## src/rtl/core_arbiter.sv

```systemverilog
// Round-robin 2:1 arbiter sharing one core-style memory port, with stall lock and in-order ID FIFO
// routing responses back to the requester that issued them. Zero added latency on req/gnt/rvalid.
module core_arbiter #(
  parameter int AW    = 32,
  parameter int DW    = 32,
  parameter int DEPTH = 4
) (
  input  logic                       clk,
  input  logic                       rst,
  input  logic                       m0_req,
  input  logic                       m0_we,
  input  logic [AW-1:0]              m0_addr,
  input  logic [DW/8-1:0]            m0_be,
  input  logic [DW-1:0]              m0_wdata,
  output logic                       m0_gnt,
  output logic                       m0_rvalid,
  output logic                       m0_err,
  output logic [DW-1:0]              m0_rdata,
  input  logic                       m1_req,
  input  logic                       m1_we,
  input  logic [AW-1:0]              m1_addr,
  input  logic [DW/8-1:0]            m1_be,
  input  logic [DW-1:0]              m1_wdata,
  output logic                       m1_gnt,
  output logic                       m1_rvalid,
  output logic                       m1_err,
  output logic [DW-1:0]              m1_rdata,
  output logic                       s_req,
  output logic                       s_we,
  output logic [AW-1:0]              s_addr,
  output logic [DW/8-1:0]            s_be,
  output logic [DW-1:0]              s_wdata,
  input  logic                       s_gnt,
  input  logic                       s_rvalid,
  input  logic                       s_err,
  input  logic [DW-1:0]              s_rdata,
  output logic [$clog2(DEPTH+1)-1:0] outstanding,
  output logic                       orphan
);

  localparam int CW = $clog2(DEPTH + 1);
  localparam int PW = (DEPTH > 1) ? $clog2(DEPTH) : 1;

  logic          last, lock, lock_id;
  logic          sel, sel_req, hs, full, empty, pop, head;
  logic [DEPTH-1:0] ids;
  logic [PW-1:0] wptr, rptr;
  logic [CW-1:0] count;

  function automatic logic [PW-1:0] ptr_inc(input logic [PW-1:0] p);
    ptr_inc = (p == PW'(DEPTH - 1)) ? '0 : p + 1'b1;
  endfunction

  // Locked selection wins; otherwise the requester that did not win last time.
  always_comb begin
    sel = 1'b0;
    if (lock)                  sel = lock_id;
    else if (m0_req && m1_req) sel = ~last;
    else if (m1_req)           sel = 1'b1;
  end

  assign sel_req = sel ? m1_req : m0_req;
  assign full    = (count == CW'(DEPTH));
  assign empty   = (count == '0);
  // A response arriving this cycle frees a slot, so a full FIFO can still accept.
  assign s_req   = sel_req && (!full || s_rvalid);
  assign hs      = s_req && s_gnt;
  assign pop     = s_rvalid && !empty;
  assign head    = ids[rptr];

  always_comb begin
    s_we    = 1'b0;
    s_addr  = '0;
    s_be    = '0;
    s_wdata = '0;
    if (sel_req) begin
      s_we    = sel ? m1_we    : m0_we;
      s_addr  = sel ? m1_addr  : m0_addr;
      s_be    = sel ? m1_be    : m0_be;
      s_wdata = sel ? m1_wdata : m0_wdata;
    end
  end

  assign m0_gnt      = hs && !sel;
  assign m1_gnt      = hs && sel;
  assign m0_rvalid   = pop && !head;
  assign m1_rvalid   = pop && head;
  assign m0_rdata    = s_rdata;
  assign m1_rdata    = s_rdata;
  assign m0_err      = s_err;
  assign m1_err      = s_err;
  assign outstanding = count;

  always_ff @(posedge clk) begin
    if (rst) begin
      last    <= 1'b1;
      lock    <= 1'b0;
      lock_id <= 1'b0;
      wptr    <= '0;
      rptr    <= '0;
      count   <= '0;
      orphan  <= 1'b0;
    end else begin
      orphan <= s_rvalid && empty;
      if (hs) begin
        ids[wptr] <= sel;
        wptr      <= ptr_inc(wptr);
        last      <= sel;
      end
      if (pop) rptr <= ptr_inc(rptr);
      case ({hs, pop})
        2'b10:   count <= count + 1'b1;
        2'b01:   count <= count - 1'b1;
        default: count <= count;
      endcase
      // A stalled request pins the selection; a requester withdrawing its req releases it.
      if (hs) begin
        lock <= 1'b0;
      end else if (s_req) begin
        lock    <= 1'b1;
        lock_id <= sel;
      end else if (lock && !sel_req) begin
        lock <= 1'b0;
      end
    end
  end

endmodule

```

## config.mk

```make
export PLATFORM = asap7
export DESIGN_NAME = core_arbiter
export DESIGN_NICKNAME = d
export VERILOG_FILES = /design/src/rtl/core_arbiter.sv
export SDC_FILE = /design/constraint.sdc
export NUM_CORES = 1
export LEC_CHECK = 0
export ABC_AREA = 0
export BUFFER_PORTS_ARGS = -buffer_cell BUFx2_ASAP7_75t_R
export CORE_MARGIN = 0.75
export CORE_UTILIZATION = 38
export CORNER = WC
export CTS_CLUSTER_SIZE = 40
export DETAILED_ROUTE_END_ITERATION = 8
export PLACE_DENSITY = 0.85
export SETUP_SLACK_MARGIN = 40.0
export SYNTH_ARGS = -nofsm -noshare
export SYNTH_HDL_FRONTEND = slang
export SYNTH_SLANG_ARGS = --single-unit
```

## constraint.sdc

```tcl
# times in ps, capacitances in fF
create_clock -name clk -period 480 [get_ports clk]
set_clock_uncertainty 20 [all_clocks]
set_input_delay 96 -clock clk [delete_from_list [all_inputs] [get_ports clk]]
set_output_delay 96 -clock clk [all_outputs]
set_load 10 [all_outputs]
```

## asap7_excerpts/config.mk

```make
# Excerpt of asap7/config.mk
# A value set with ?= is a default, which the design's own settings replace.
export DONT_USE_CELLS          = *x1p*_ASAP7* *xp*_ASAP7*
export DONT_USE_CELLS          += SDF* ICG*
export PLACE_DENSITY ?= 0.60
export MIN_ROUTING_LAYER       ?= M2
export MIN_CLK_ROUTING_LAYER   ?= M4
export MAX_ROUTING_LAYER       ?= M7
```

## asap7_excerpts/tech.lef

```lef
# Excerpt of asap7/lef/asap7_tech_1x_201209.lef
LAYER M2
  TYPE ROUTING ;
  DIRECTION HORIZONTAL ;
  WIDTH 0.018 ;
  PITCH 0.045 0.036 ;
END M2
LAYER M3
  TYPE ROUTING ;
  DIRECTION VERTICAL ;
  PITCH 0.036 ;
  WIDTH 0.018 ;
END M3
LAYER M4
  TYPE ROUTING ;
  DIRECTION HORIZONTAL ;
  PITCH 0.048 ;
  WIDTH 0.024 ;
END M4
LAYER M5
  TYPE ROUTING ;
  DIRECTION VERTICAL ;
  PITCH 0.048 ;
  WIDTH 0.024 ;
END M5
LAYER M6
  TYPE ROUTING ;
  DIRECTION HORIZONTAL ;
  PITCH 0.064 ;
  WIDTH 0.032 ;
END M6
LAYER M7
  TYPE ROUTING ;
  DIRECTION VERTICAL ;
  PITCH 0.064 ;
  WIDTH 0.032 ;
  TYPE ROUTING ;
  DIRECTION VERTICAL ;
END M7
# Excerpt of asap7/lef/asap7sc7p5t_28_R_1x_220121a.lef
SITE asap7sc7p5t
  CLASS CORE ;
  SIZE 0.054 BY 0.270 ;
END asap7sc7p5t
```

## asap7_excerpts/setRC.tcl

```tcl
# Excerpt of asap7/setRC.tcl
# kohm/um and fF/um, for estimates until the routed wires are extracted.
set_layer_rc -layer M2 -resistance 4.62311E-02 -capacitance 1.84542E-01
set_layer_rc -layer M3 -resistance 3.63251E-02 -capacitance 1.53955E-01
set_layer_rc -layer M4 -resistance 2.03083E-02 -capacitance 1.89434E-01
set_layer_rc -layer M5 -resistance 1.93005E-02 -capacitance 1.71593E-01
set_layer_rc -layer M6 -resistance 1.18619E-02 -capacitance 1.76146E-01
set_layer_rc -layer M7 -resistance 1.25311E-02 -capacitance 1.47030E-01
set_wire_rc -signal -resistance 3.23151E-02 -capacitance 1.73323E-01
set_wire_rc -clock -resistance 5.13971E-02 -capacitance 1.44549E-01
```

## asap7_excerpts/cells.lib

```liberty
/* Parts of the Liberty data used for synthesis and timing (excerpt, values as in the source).
   Cells: for some kinds of gate, the type with the most total area after synthesis (run 1). It also
   covers part of the worst setup path after layout (run 1). Some of that path's arcs have their
   delay table, with only the index points near the path's slews and loads. Of an arc's conditions,
   only those that set its delay on the path are kept. The other tables are samples, cut to their
   first index points. All files have the units and conditions of the first. Everything else is left
   out. */
/* asap7/lib/NLDM/asap7sc7p5t_AO_RVT_SS_nldm_211120.lib.gz */
library (asap7sc7p5t_AO_RVT_SS_nldm_211120) {
  delay_model : table_lookup;
  capacitive_load_unit (1,ff);
  leakage_power_unit : "1pW";
  time_unit : "1ps";
  voltage_unit : "1V";
  nom_temperature : 100;
  nom_voltage : 0.63;
  operating_conditions (PVT_0P63V_100C) {
    process : 1;
    temperature : 100;
    voltage : 0.63;
  }
  lu_table_template (delay_template_7x7_x1) {
    variable_1 : input_net_transition;
    variable_2 : total_output_net_capacitance;
  }
  cell (AOI211x1_ASAP7_75t_R) {
    area : 0.17496;
    pin (Y) {
      direction : output;
      function : "(!A1 * !B * !C) + (!A2 * !B * !C)";
      max_capacitance : 46.08;
      timing () {
        related_pin : "C";
        timing_sense : negative_unate;
        timing_type : combinational;
        when : "(!A1 * A2 * !B)";
        cell_rise (delay_template_7x7_x1) {
          index_1 ("10, 20, 40");
          index_2 ("1.44, 2.88");
          values ( \
            "26.5941, 40.4108", \
            "29.173, 43.0138", \
            "34.8074, 48.6796" \
          );
        }
      }
    }
    pin (A1) {
      direction : input;
      capacitance : 0.760731;
      rise_capacitance : 0.758134;
      fall_capacitance : 0.760731;
    }
    pin (A2) {
      direction : input;
      capacitance : 0.842862;
      rise_capacitance : 0.833361;
      fall_capacitance : 0.842862;
    }
    pin (B) {
      direction : input;
      capacitance : 0.820116;
      rise_capacitance : 0.811382;
      fall_capacitance : 0.820116;
    }
    pin (C) {
      direction : input;
      capacitance : 0.904409;
      rise_capacitance : 0.904409;
      fall_capacitance : 0.901558;
    }
  }
}
/* asap7/lib/NLDM/asap7sc7p5t_INVBUF_RVT_SS_nldm_220122.lib.gz */
library (asap7sc7p5t_INVBUF_RVT_SS_nldm_211120) {
  lu_table_template (delay_template_7x7_x1) {
    variable_1 : input_net_transition;
    variable_2 : total_output_net_capacitance;
  }
  cell (BUFx12f_ASAP7_75t_R) {
    area : 0.26244;
    pin (Y) {
      direction : output;
      function : "A";
      max_capacitance : 368.64;
      timing () {
        related_pin : "A";
        timing_sense : positive_unate;
        timing_type : combinational;
        cell_fall (delay_template_7x7_x1) {
          index_1 ("20, 40, 80");
          index_2 ("5.76, 11.52, 23.04");
          values ( \
            "29.0593, 32.5401, 38.3437", \
            "35.9052, 39.4659, 45.3064", \
            "45.8674, 49.6192, 55.7432" \
          );
        }
      }
    }
    pin (A) {
      direction : input;
      capacitance : 2.17579;
      rise_capacitance : 2.17579;
      fall_capacitance : 2.17482;
    }
  }
  cell (BUFx2_ASAP7_75t_R) {
    area : 0.0729;
    leakage_power () {
      value : 1885.9;
    }
    pin (Y) {
      direction : output;
      function : "A";
      max_capacitance : 92.16;
    }
    pin (A) {
      direction : input;
      capacitance : 0.5065;
      rise_capacitance : 0.5065;
      fall_capacitance : 0.506375;
    }
  }
  cell (BUFx6f_ASAP7_75t_R) {
    area : 0.1458;
    pin (Y) {
      direction : output;
      function : "A";
      max_capacitance : 184.32;
      timing () {
        related_pin : "A";
        timing_sense : positive_unate;
        timing_type : combinational;
        cell_fall (delay_template_7x7_x1) {
          index_1 ("5, 10, 20");
          index_2 ("5.76, 11.52, 23.04");
          values ( \
            "26.8166, 32.4494, 42.4492", \
            "28.6431, 34.2268, 44.2316", \
            "32.1925, 37.8381, 47.8333" \
          );
        }
      }
    }
    pin (A) {
      direction : input;
      capacitance : 1.11924;
      rise_capacitance : 1.11924;
      fall_capacitance : 1.11802;
    }
  }
}
/* asap7/lib/NLDM/asap7sc7p5t_OA_RVT_SS_nldm_211120.lib.gz */
library (asap7sc7p5t_OA_RVT_SS_nldm_211120) {
  lu_table_template (delay_template_7x7_x1) {
    variable_1 : input_net_transition;
    variable_2 : total_output_net_capacitance;
  }
  cell (OA21x2_ASAP7_75t_R) {
    area : 0.10206;
    leakage_power () {
      value : 2495.68;
    }
    pin (Y) {
      direction : output;
      function : "(A1 * B) + (A2 * B)";
      max_capacitance : 92.16;
      timing () {
        related_pin : "B";
        timing_sense : positive_unate;
        timing_type : combinational;
        when : "(A1 * !A2)";
        cell_fall (delay_template_7x7_x1) {
          index_1 ("40, 80, 160");
          index_2 ("1.44, 2.88");
          values ( \
            "37.3183, 41.8519", \
            "47.5286, 52.336", \
            "60.8769, 66.2162" \
          );
        }
      }
    }
    pin (A1) {
      direction : input;
      capacitance : 0.513005;
      rise_capacitance : 0.508331;
      fall_capacitance : 0.513005;
    }
    pin (A2) {
      direction : input;
      capacitance : 0.542924;
      rise_capacitance : 0.542924;
      fall_capacitance : 0.542145;
    }
    pin (B) {
      direction : input;
      capacitance : 0.531608;
      rise_capacitance : 0.531608;
      fall_capacitance : 0.525547;
    }
  }
}
/* asap7/lib/NLDM/asap7sc7p5t_SEQ_RVT_SS_nldm_220123.lib */
library (asap7sc7p5t_SEQ_RVT_SS_nldm_220123) {
  lu_table_template (delay_template_7x7) {
    variable_1 : input_net_transition;
    variable_2 : total_output_net_capacitance;
  }
  cell (DFFHQNx1_ASAP7_75t_R) {
    area : 0.2916;
    leakage_power () {
      value : 3148.24;
    }
    pin (QN) {
      direction : output;
      function : "IQN";
      max_capacitance : 46.08;
      timing () {
        related_pin : "CLK";
        timing_sense : non_unate;
        timing_type : rising_edge;
        cell_fall (delay_template_7x7) {
          index_1 ("20, 40, 80");
          index_2 ("1.44, 2.88, 5.76");
          values ( \
            "82.6789, 95.7604, 114.813", \
            "89.5065, 102.591, 121.647", \
            "100.137, 113.216, 132.27" \
          );
        }
      }
    }
    pin (CLK) {
      direction : input;
      capacitance : 0.446638;
      rise_capacitance : 0.446567;
      fall_capacitance : 0.446638;
    }
    pin (D) {
      direction : input;
      capacitance : 0.524726;
      rise_capacitance : 0.524726;
      fall_capacitance : 0.518657;
    }
    ff (IQN,IQNN) {
      clocked_on : "CLK";
      next_state : "!D";
    }
  }
}
/* asap7/lib/NLDM/asap7sc7p5t_SIMPLE_RVT_SS_nldm_211120.lib.gz */
library (asap7sc7p5t_SIMPLE_RVT_SS_nldm_211120) {
  lu_table_template (delay_template_7x7_x1) {
    variable_1 : input_net_transition;
    variable_2 : total_output_net_capacitance;
  }
  power_lut_template (power_template_7x7_x1) {
    variable_1 : input_transition_time;
    variable_2 : total_output_net_capacitance;
  }
  cell (AND2x2_ASAP7_75t_R) {
    area : 0.08748;
    leakage_power () {
      value : 2258.46;
    }
    pin (Y) {
      direction : output;
      function : "(A * B)";
      max_capacitance : 92.16;
      internal_power () {
        related_pin : "B";
        rise_power (power_template_7x7_x1) {
          index_1 ("5, 10");
          index_2 ("1.44, 2.88");
          values ( \
            "0.138848, 0.144898", \
            "0.13715, 0.142799" \
          );
        }
      }
    }
    pin (A) {
      direction : input;
      capacitance : 0.447496;
      rise_capacitance : 0.447496;
      fall_capacitance : 0.437154;
    }
    pin (B) {
      direction : input;
      capacitance : 0.490388;
      rise_capacitance : 0.489888;
      fall_capacitance : 0.490388;
    }
  }
  cell (AND2x4_ASAP7_75t_R) {
    area : 0.1458;
    pin (Y) {
      direction : output;
      function : "(A * B)";
      max_capacitance : 184.32;
      timing () {
        related_pin : "B";
        timing_sense : positive_unate;
        timing_type : combinational;
        cell_fall (delay_template_7x7_x1) {
          index_1 ("40, 80, 160");
          index_2 ("2.88, 5.76, 11.52");
          values ( \
            "39.4953, 43.9945, 51.88", \
            "50.3322, 55.2363, 63.3995", \
            "64.9086, 70.3989, 78.9589" \
          );
        }
      }
    }
    pin (A) {
      direction : input;
      capacitance : 0.952813;
      rise_capacitance : 0.952813;
      fall_capacitance : 0.933266;
    }
    pin (B) {
      direction : input;
      capacitance : 0.914873;
      rise_capacitance : 0.914334;
      fall_capacitance : 0.914873;
    }
  }
  cell (NOR2x2_ASAP7_75t_R) {
    area : 0.1458;
    pin (Y) {
      direction : output;
      function : "(!A * !B)";
      max_capacitance : 92.16;
      timing () {
        related_pin : "A";
        timing_sense : negative_unate;
        timing_type : combinational;
        cell_fall (delay_template_7x7_x1) {
          index_1 ("20, 40, 80");
          index_2 ("5.76, 11.52");
          values ( \
            "28.1682, 42.2903", \
            "35.8655, 49.7861", \
            "49.063, 65.4783" \
          );
        }
      }
    }
    pin (A) {
      direction : input;
      capacitance : 1.81013;
      rise_capacitance : 1.75854;
      fall_capacitance : 1.81013;
    }
    pin (B) {
      direction : input;
      capacitance : 1.92722;
      rise_capacitance : 1.92722;
      fall_capacitance : 1.9247;
    }
  }
}
```

* The excerpt's cells in the synthesized netlist (run 1)
Cells by type:
- AND2x2 | number 149, area of all instances 13.035 um^2
- OA21x2 | number 74, area of all instances 7.552 um^2
- BUFx2 | number 81, area of all instances 5.905 um^2
- DFFHQNx1 | number 15, area of all instances 4.374 um^2
- AOI211x1 | number 2, area of all instances 0.350 um^2
- BUFx6f | number 2, area of all instances 0.292 um^2
- NOR2x2 | number 2, area of all instances 0.292 um^2
- AND2x4 | number 1, area of all instances 0.146 um^2
- other types (17) | number 83, area of all instances 7.480 um^2
- all cells | number 409, area of all instances 39.424 um^2

* Worst setup path after layout (run 1), arc by arc
Loads are pin plus wire capacitance. Wire resistance can move a delay away from a plain table lookup.
Launch: path type reg2out, launch clock arrival 64.3 ps
Arcs:
- DFFHQNx1 | arc CLK -> QN, edges rise -> fall, input wire delay 0.0 ps, slew at the input 43.2 ps, fanout 3, output load 3.81 fF, arc delay 109.5 ps, arrival at the output 173.7 ps
- AND2x4 | arc B -> Y, edges fall -> fall, input wire delay 0.3 ps, slew at the input 65.3 ps, fanout 2, output load 1.68 fF, arc delay 44.3 ps, arrival at the output 218.4 ps
- AOI211x1 | arc C -> Y, edges fall -> rise, input wire delay 0.2 ps, slew at the input 13.7 ps, fanout 2, output load 2.64 fF, arc delay 39.0 ps, arrival at the output 257.6 ps
- NOR2x2 | arc A -> Y, edges rise -> fall, input wire delay 0.3 ps, slew at the input 69.9 ps, fanout 3, output load 6.02 fF, arc delay 46.2 ps, arrival at the output 304.1 ps
- BUFx12f | arc A -> Y, edges fall -> fall, input wire delay 0.4 ps, slew at the input 49.4 ps, fanout 28, output load 19.60 fF, arc delay 41.4 ps, arrival at the output 345.9 ps
- OA21x2 | arc B -> Y, edges fall -> fall, input wire delay 11.8 ps, slew at the input 47.1 ps, fanout 1, output load 1.37 fF, arc delay 38.9 ps, arrival at the output 396.6 ps
- BUFx6f | arc A -> Y, edges fall -> fall, input wire delay 0.1 ps, slew at the input 17.3 ps, fanout 1, output load 10.18 fF, arc delay 35.0 ps, arrival at the output 431.8 ps
End of the path: arrival 432.7 ps, required time 364.0 ps, slack -68.7 ps

==> metrics.cfg, run 1 <==
[clocking]
htreeDepth = 1
cts-root-buf = BUFx2
cts.sink_count = 15
cts_buffers = 3
clockBufferDepth = 2
cts_tree = built
clkLatencyLatePin_ps = 65
cts_hold_buf = 0
clk_pin_slew_worst_paths_ps = 44

[placement]
postPlaceCellArea_um2 = 52.9
dp_hpwl_um = 986
gp_congestion = 0.604
port_buffers = 221

[worst_setup_path]
arrival_ps = 433
cp.required_ps = 364
crit_path_top_delay_cell = DFFHQNx1
critical_path.top_delay_family = flip-flops
cp_cell_sequence = AND2x4 -> AOI211x1 -> NOR2x2 -> BUFx12f -> OA21x2 -> BUFx6f
cp-end-kind = primary output
max_stage_delay_ps = 109
path_buf_inv = 2
path_class = flop to primary output
path_max_fanout = 28
start_kind = flop

[power]
max-vdd-ir-drop_mv = 1.82
powerDensity_nw_per_um2 = 4510
power_leakage_uw = 0.980

[timing]
finalMaxSlewViolations = 0
finalCritPeriodShare_pct = 114
max_freq_ghz = 1.82
worst_slack_ps = -68.7
final-hold-violation-count = 0
relSlewSlack_pct = 74.6
worst_pin_slew_ps = 81.2
fin_crit_ps = 549
finalSetupViolations = 73
rsz0062_at_grt = yes

[synthesis]
synthCells = 409
synth_area_per_cell_um2 = 0.0964
synth-compound-area-share_pct = 26.8
synth_adder_area_share_pct = 0
synth-simple-area-share_pct = 41.0
netlist-cell-type-count = 25
yosys_warnings = 1
syn-num-nets = 586
ys_ff_latch = 15
yosysSeqAreaShare_pct = 11.1
synth_area_um2 = 39.4
synth_comb_area_leader = simple AND/OR/NAND/NOR gates
async_flop_share_pct = 0
synth_flop_cell = DFFHQNx1
synth_xor_area_share_pct = 1.22

[floorplanning]
ios = 321
die_w_um = 11.7
coreArea_um2 = 101
die_h_um = 11.7
initial_core_util_pct = 38.9
rows = 37
die_area_um2 = 137

[route]
final_antenna_net_count = 0
drt_iter0_markers = 47
avgRoutedWirePerCell_um = 1.96
num_vias = 4029
wl_m2_um = 433
dr_wl_m4_um = 145
firstDrtPassIters = 3
remaining_drc_errors = 0
wl_m3_um = 553
wirelength_mm = 1.27
routed_via_density = 6.23

[run]
drv_cap = 0

[cells_and_area]
final_nets = 751
post_route_cells_drive_above_1_share_pct = 86.6
fillers = 512
final_util_pct = 60.0
layout_commonest_cell = BUFx2
area_growth_pct = 54.3
antenna_cells = 0
final_cell_mix = BUFx2 (168), AND2x2 (144), BUFx6f (79)
fin_area_um2 = 60.8

[global_routing]
grt_pass1_vias = 4002
grt_pass1_wl_mm = 1.88
global_route.overflow_total = 0
grt_max_degree = 37
grt_usage_pct = 10.6

[status]
status = finished with violations
violations = negative setup slack

[worst_hold_path]
hp-class = input port to flop

==> cell usage after synthesis, types with 3 or more instances <==
cell / count / area (µm²)
OR4x1: 3 / 0.306
INVx1: 16 / 0.700
AND4x1: 3 / 0.306
AND3x1: 5 / 0.437
DFFHQNx1: 15 / 4.37
OAI21x1: 3 / 0.350
NOR2x1: 5 / 0.437
OA211x2: 3 / 0.350
XNOR2x2: 3 / 0.481
BUFx2: 81 / 5.90
AOI21x1: 4 / 0.467
AND2x2: 149 / 13.0
NAND2x1: 7 / 0.612
OA21x2: 74 / 7.55
BUFx3: 11 / 0.962
AO21x1: 12 / 1.05
OR3x1: 4 / 0.350
==> metal layers <==
layer | vias to the layer above | GRT usage [%] | part of all wire [%]
M7 | - | 0 | 0
M6 | 2 | 1.23 | 1.1
M5 | 36 | 5.34 | 9.6
M4 | 192 | 3.49 | 11
M3 | 299 | 20.1 | 44
M2 | 1921 | 22.2 | 34
M1 | 1579 | - | -
==> layout make-up <==
| class | count | area (µm²) | share of cell area, % |
|---|---|---|---|
| sequential | 15 | 4.39 | 7.22 |
| tap | 74 | 2.16 | 3.55 |
| timing repair buffer | 254 | 25.6 | 42.0 |
| multi-input combinational | 284 | 27.6 | 45.3 |
| inverter | 16 | 0.714 | 1.17 |
| clock buffer | 4 | 0.423 | 0.695 |
==> sequential cells by signal, indices dropped and copies added, names as in the netlist <==
| signal | cells |
|---|---|
| last | 1 |
| orphan | 1 |
| ids | 4 |
| lock | 1 |
| rptr | 2 |
| lock_id | 1 |
| outstanding | 3 |
| wptr | 2 |
==> power by group <==
group | total (µW) | leakage (µW) | internal, µW | switching (µW)
sequential | 38.9 | 0.0431 | 36.0 | 2.87
clock | 21.6 | 0.00707 | 11.8 | 9.76
combinational | 214 | 0.930 | 100 | 113
total | 275 | 0.980 | 148 | 125
==> what timing repair did <==
item | 4_1_cts | 5_1_grt
cloned | 2 | 0
setup endpoints to repair | 74 | 74
setup buffers | 2 | 4
resized for setup | 158 | 91
pin swaps | 2 | 6
==> final timing paths <==
check | startpoint | endpoint | slack (ps) | cells past startpoint
max | lock_id$_SDFFE_PP0P_ | s_wdata[4] | -69 | 6
min | rst | rptr[1]$_SDFFE_PP0P_ | 29 | 2
max reg2reg | lock_id$_SDFFE_PP0P_ | ids[1]$_DFFE_PP_ | 33 | 8
min reg2reg | ids[2]$_DFFE_PP_ | ids[2]$_DFFE_PP_ | 60 | 1
==> logic make-up (layout without fill, tap and decap cells) <==
group | count (synthesis) | in the layout
and+or+nand+nor | 181 | 181
buffers and inverters | 110 | 274
AOI/OAI and AO/OA | 100 | 100
DFF | 15 | 15
xor gates and xnor gates | 3 | 3
==> per-stage QoR <==
stage               total power, µW  setup WS [ps]  setup TNS (ps)  hold WS (ps)  std cells
finish                          275          -68.7           -4326          29.2        647
global route                    282          -81.2           -5364          24.9        647
CTS                             262          -65.1           -4247          28.2        643
detailed placement              221          -44.0           -2717          61.2        635
global placement                220          -41.6           -2503          60.0        635
floorplan                       213           11.5               0          57.6        409
No activity file was read; power rests on OpenSTA's default activity.
==> run 2, diff against run 1 <==
CORE_UTILIZATION = 35   (was 38)
PLACE_DENSITY = 0.82   (was 0.85)
clock period = 470 ps   (was 480 ps; I/O delays follow)
==> metrics.cfg, run 2 (same netlist as run 1, synthesis figures left out) <==
[cells_and_area]
post_route_cells_drive_above_1_share_pct = 86.4  ; -0.17 points
layout_commonest_cell = BUFx2
area_growth_pct = 52.3
final_util_pct = 53.9  ; -6.1 points
antenna_cells = 0  ; unchanged
largest_reg_flops = 4  ; unchanged
final_cell_mix = BUFx2 (167), AND2x2 (144), OA21x2 (74)
fin_cells = 651  ; +0.62%
fin_area_um2 = 60.0  ; -1.3%
final_nets = 751  ; unchanged
top_register = ids

[clocking]
cts-root-buf = BUFx2
clkLatencyLatePin_ps = 65  ; about the same
cts.sink_count = 15  ; unchanged
cts_buffers = 3  ; unchanged
htreeDepth = 1  ; unchanged
clk_pin_slew_worst_paths_ps = 45  ; about the same
cts_hold_buf = 0  ; unchanged
cts_tree = built
clockBufferDepth = 2  ; unchanged

[timing]
rsz0062_at_grt = yes
fin_crit_ps = 550
max_freq_ghz = 1.82
finalCritPeriodShare_pct = 117
worst_pin_slew_ps = 87.4  ; +6.19 ps
worst_slack_ps = -80.0  ; -11.3 ps
finalMaxSlewViolations = 0  ; unchanged
final-hold-violation-count = 0  ; unchanged
relSlewSlack_pct = 72.7  ; -1.9 points
finalSetupViolations = 73  ; unchanged

[power]
p_sw_share_pct = 46.1  ; +0.46 points
switchingPower_uw = 127  ; +1.3%
internal-power_uw = 147  ; -0.55%
pwr-share-clk_pct = 8.0  ; about the same
powerDensity_nw_per_um2 = 4590  ; +1.6%
power_frac_seq_pct = 14.5  ; +0.3 points
max-vdd-ir-drop_mv = 2.28  ; +25%
power_leakage_uw = 0.951  ; -2.9%
power_frac_comb_pct = 77.5  ; -0.5 points

[worst_setup_path]
crit_path_start = lock_id$_SDFFE_PP0P_
cp-end-kind = primary output
path_buf_inv = 2  ; unchanged
start_kind = flop
crit_path_top_delay_cell = DFFHQNx1
max_stage_delay_ps = 107  ; -3 ps
critical_path.top_delay_family = flip-flops
cp_cell_sequence = AND2x4 -> AOI211x1 -> NOR2x2 -> BUFx12f -> OA21x2 -> BUFx4f
arrival_ps = 436  ; +3 ps
path_max_fanout = 46  ; +64%
cp.required_ps = 356  ; -8 ps
rr_worst_depth = 8  ; unchanged
rrSetupSlack_ps = 24  ; -10 ps
r2r_end = wptr[1]$_SDFFE_PP0P_
r2r-start = lock_id$_SDFFE_PP0P_
path_class = flop to primary output

[route]
avgRoutedWirePerCell_um = 1.92  ; -2.0%
final_antenna_net_count = 0  ; unchanged
drt_iter0_markers = 45  ; -4.3%
remaining_drc_errors = 0  ; unchanged
num_vias = 4064  ; +0.87%
routed_via_density = 6.24  ; +0.25%
wirelength_mm = 1.25  ; -1.4%
firstDrtPassIters = 2  ; -1

[floorplanning]
initial_core_util_pct = 35.4  ; -3.5 points
ios = 321  ; unchanged
die_w_um = 12.1  ; +3.7%
rows = 39  ; +5.4%
die_area_um2 = 147  ; +7.5%
die_h_um = 12.1  ; +3.7%
coreArea_um2 = 111  ; +9.9%

[status]
violations = negative setup slack
status = finished with violations

[worst_hold_path]
min_to = rptr[1]$_SDFFE_PP0P_
hold_depth = 2  ; unchanged
min-delay-start = rst
hp-class = input port to flop

[placement]
dp_hpwl_um = 988  ; +0.25%
port_buffers = 221  ; unchanged
dp_slack_ps = -44.9  ; -0.913 ps
postPlaceCellArea_um2 = 53.0  ; +0.11%
gp_congestion = 0.611  ; +1.3%
numPlacedInstances = 639  ; +0.63%

[global_routing]
grt_pass1_wl_mm = 1.93  ; +2.7%
grt_pass1_vias = 4089  ; +2.2%
grt_max_degree = 47  ; +27%
global_route.overflow_total = 0  ; unchanged
grt_usage_pct = 9.88  ; -0.69 points

[run]
drv_cap = 0  ; unchanged

-- run 2: changes by cell type in the layout (fill, tap and decap cells not counted) --
| cell | delta |
|---|---|
| BUFx6f | -21 |
| BUFx3 | +11 |
| DFFHQNx2 | -1 |
| BUFx2 | -1 |
| BUFx4f | +11 |
| DFFHQNx1 | +1 |
-- run 2: worst register-to-register path, delay by kind of cell, from the launching register on --
family,cells,stage delay [ps]
buffers and inverters,4,129
AND/OR/NAND/NOR,2,80
flip-flops,1,107
XOR/XNOR,1,46
AO/OA/AOI/OAI,1,47
-- run 2: cell type report --
cell class | count | area (µm²)
inverters | 16 | 0.714
clock buffers | 4 | 0.423
flip-flops and latches | 15 | 4.37
multi-input cells | 284 | 27.6
well taps | 78 | 2.27
repair buffers | 254 | 24.7
fillers | 561 | 51.4
-- run 2: worst max-delay path by stage --
stage                             end  depth (start not counted)
final                     s_wdata[25]                          6
after global routing      s_wdata[25]                          6
after CTS                   s_addr[7]                          6
after detailed placement  s_wdata[23]                          8
after global placement     s_wdata[8]                          8
after floorplan            s_addr[10]                          6
-- run 2: per-layer routing --
metal  global-route usage [%]  wire length (µm)  vias to the layer above
M1                          -                 -                     1579
M4                       3.33               140                      204
M7                          0                 0                        -
M3                       18.9               554                      316
M2                       20.2               415                     1929
M6                      0.903                10                        0
M5                       5.60               130                       36
-- run 2: power groups by stage --
stage / registers (µW) / logic, µW / clock network, µW
6_report: 39.8 / 213 / 22.1
5_1_grt: 40.2 / 220 / 23.3
4_1_cts: 39.9 / 208 / 22.2
3_5_place_dp: 41.2 / 184 / 0
3_3_place_gp: 41.0 / 183 / 0
2_1_floorplan: 41.1 / 177 / 0
-- run 2: stage by stage --
| stage | hold WS [ps] | setup TNS, ps | total power (µW) |
|---|---|---|---|
| after detailed placement | 61.1 | -2854 | 225 |
| after global routing | 24.6 | -6055 | 283 |
| after CTS | 26.5 | -4513 | 270 |
| final | 26.9 | -4980 | 275 |
| after floorplan | 57.6 | 0 | 218 |
| after global placement | 60.8 | -2767 | 224 |
-- run 2: timing repair --
item,in CTS,in global routing
setup endpoints to repair,74,77
pin swaps,4,5
cloned,2,0
gates resized for setup,180,40
setup buffers,2,4
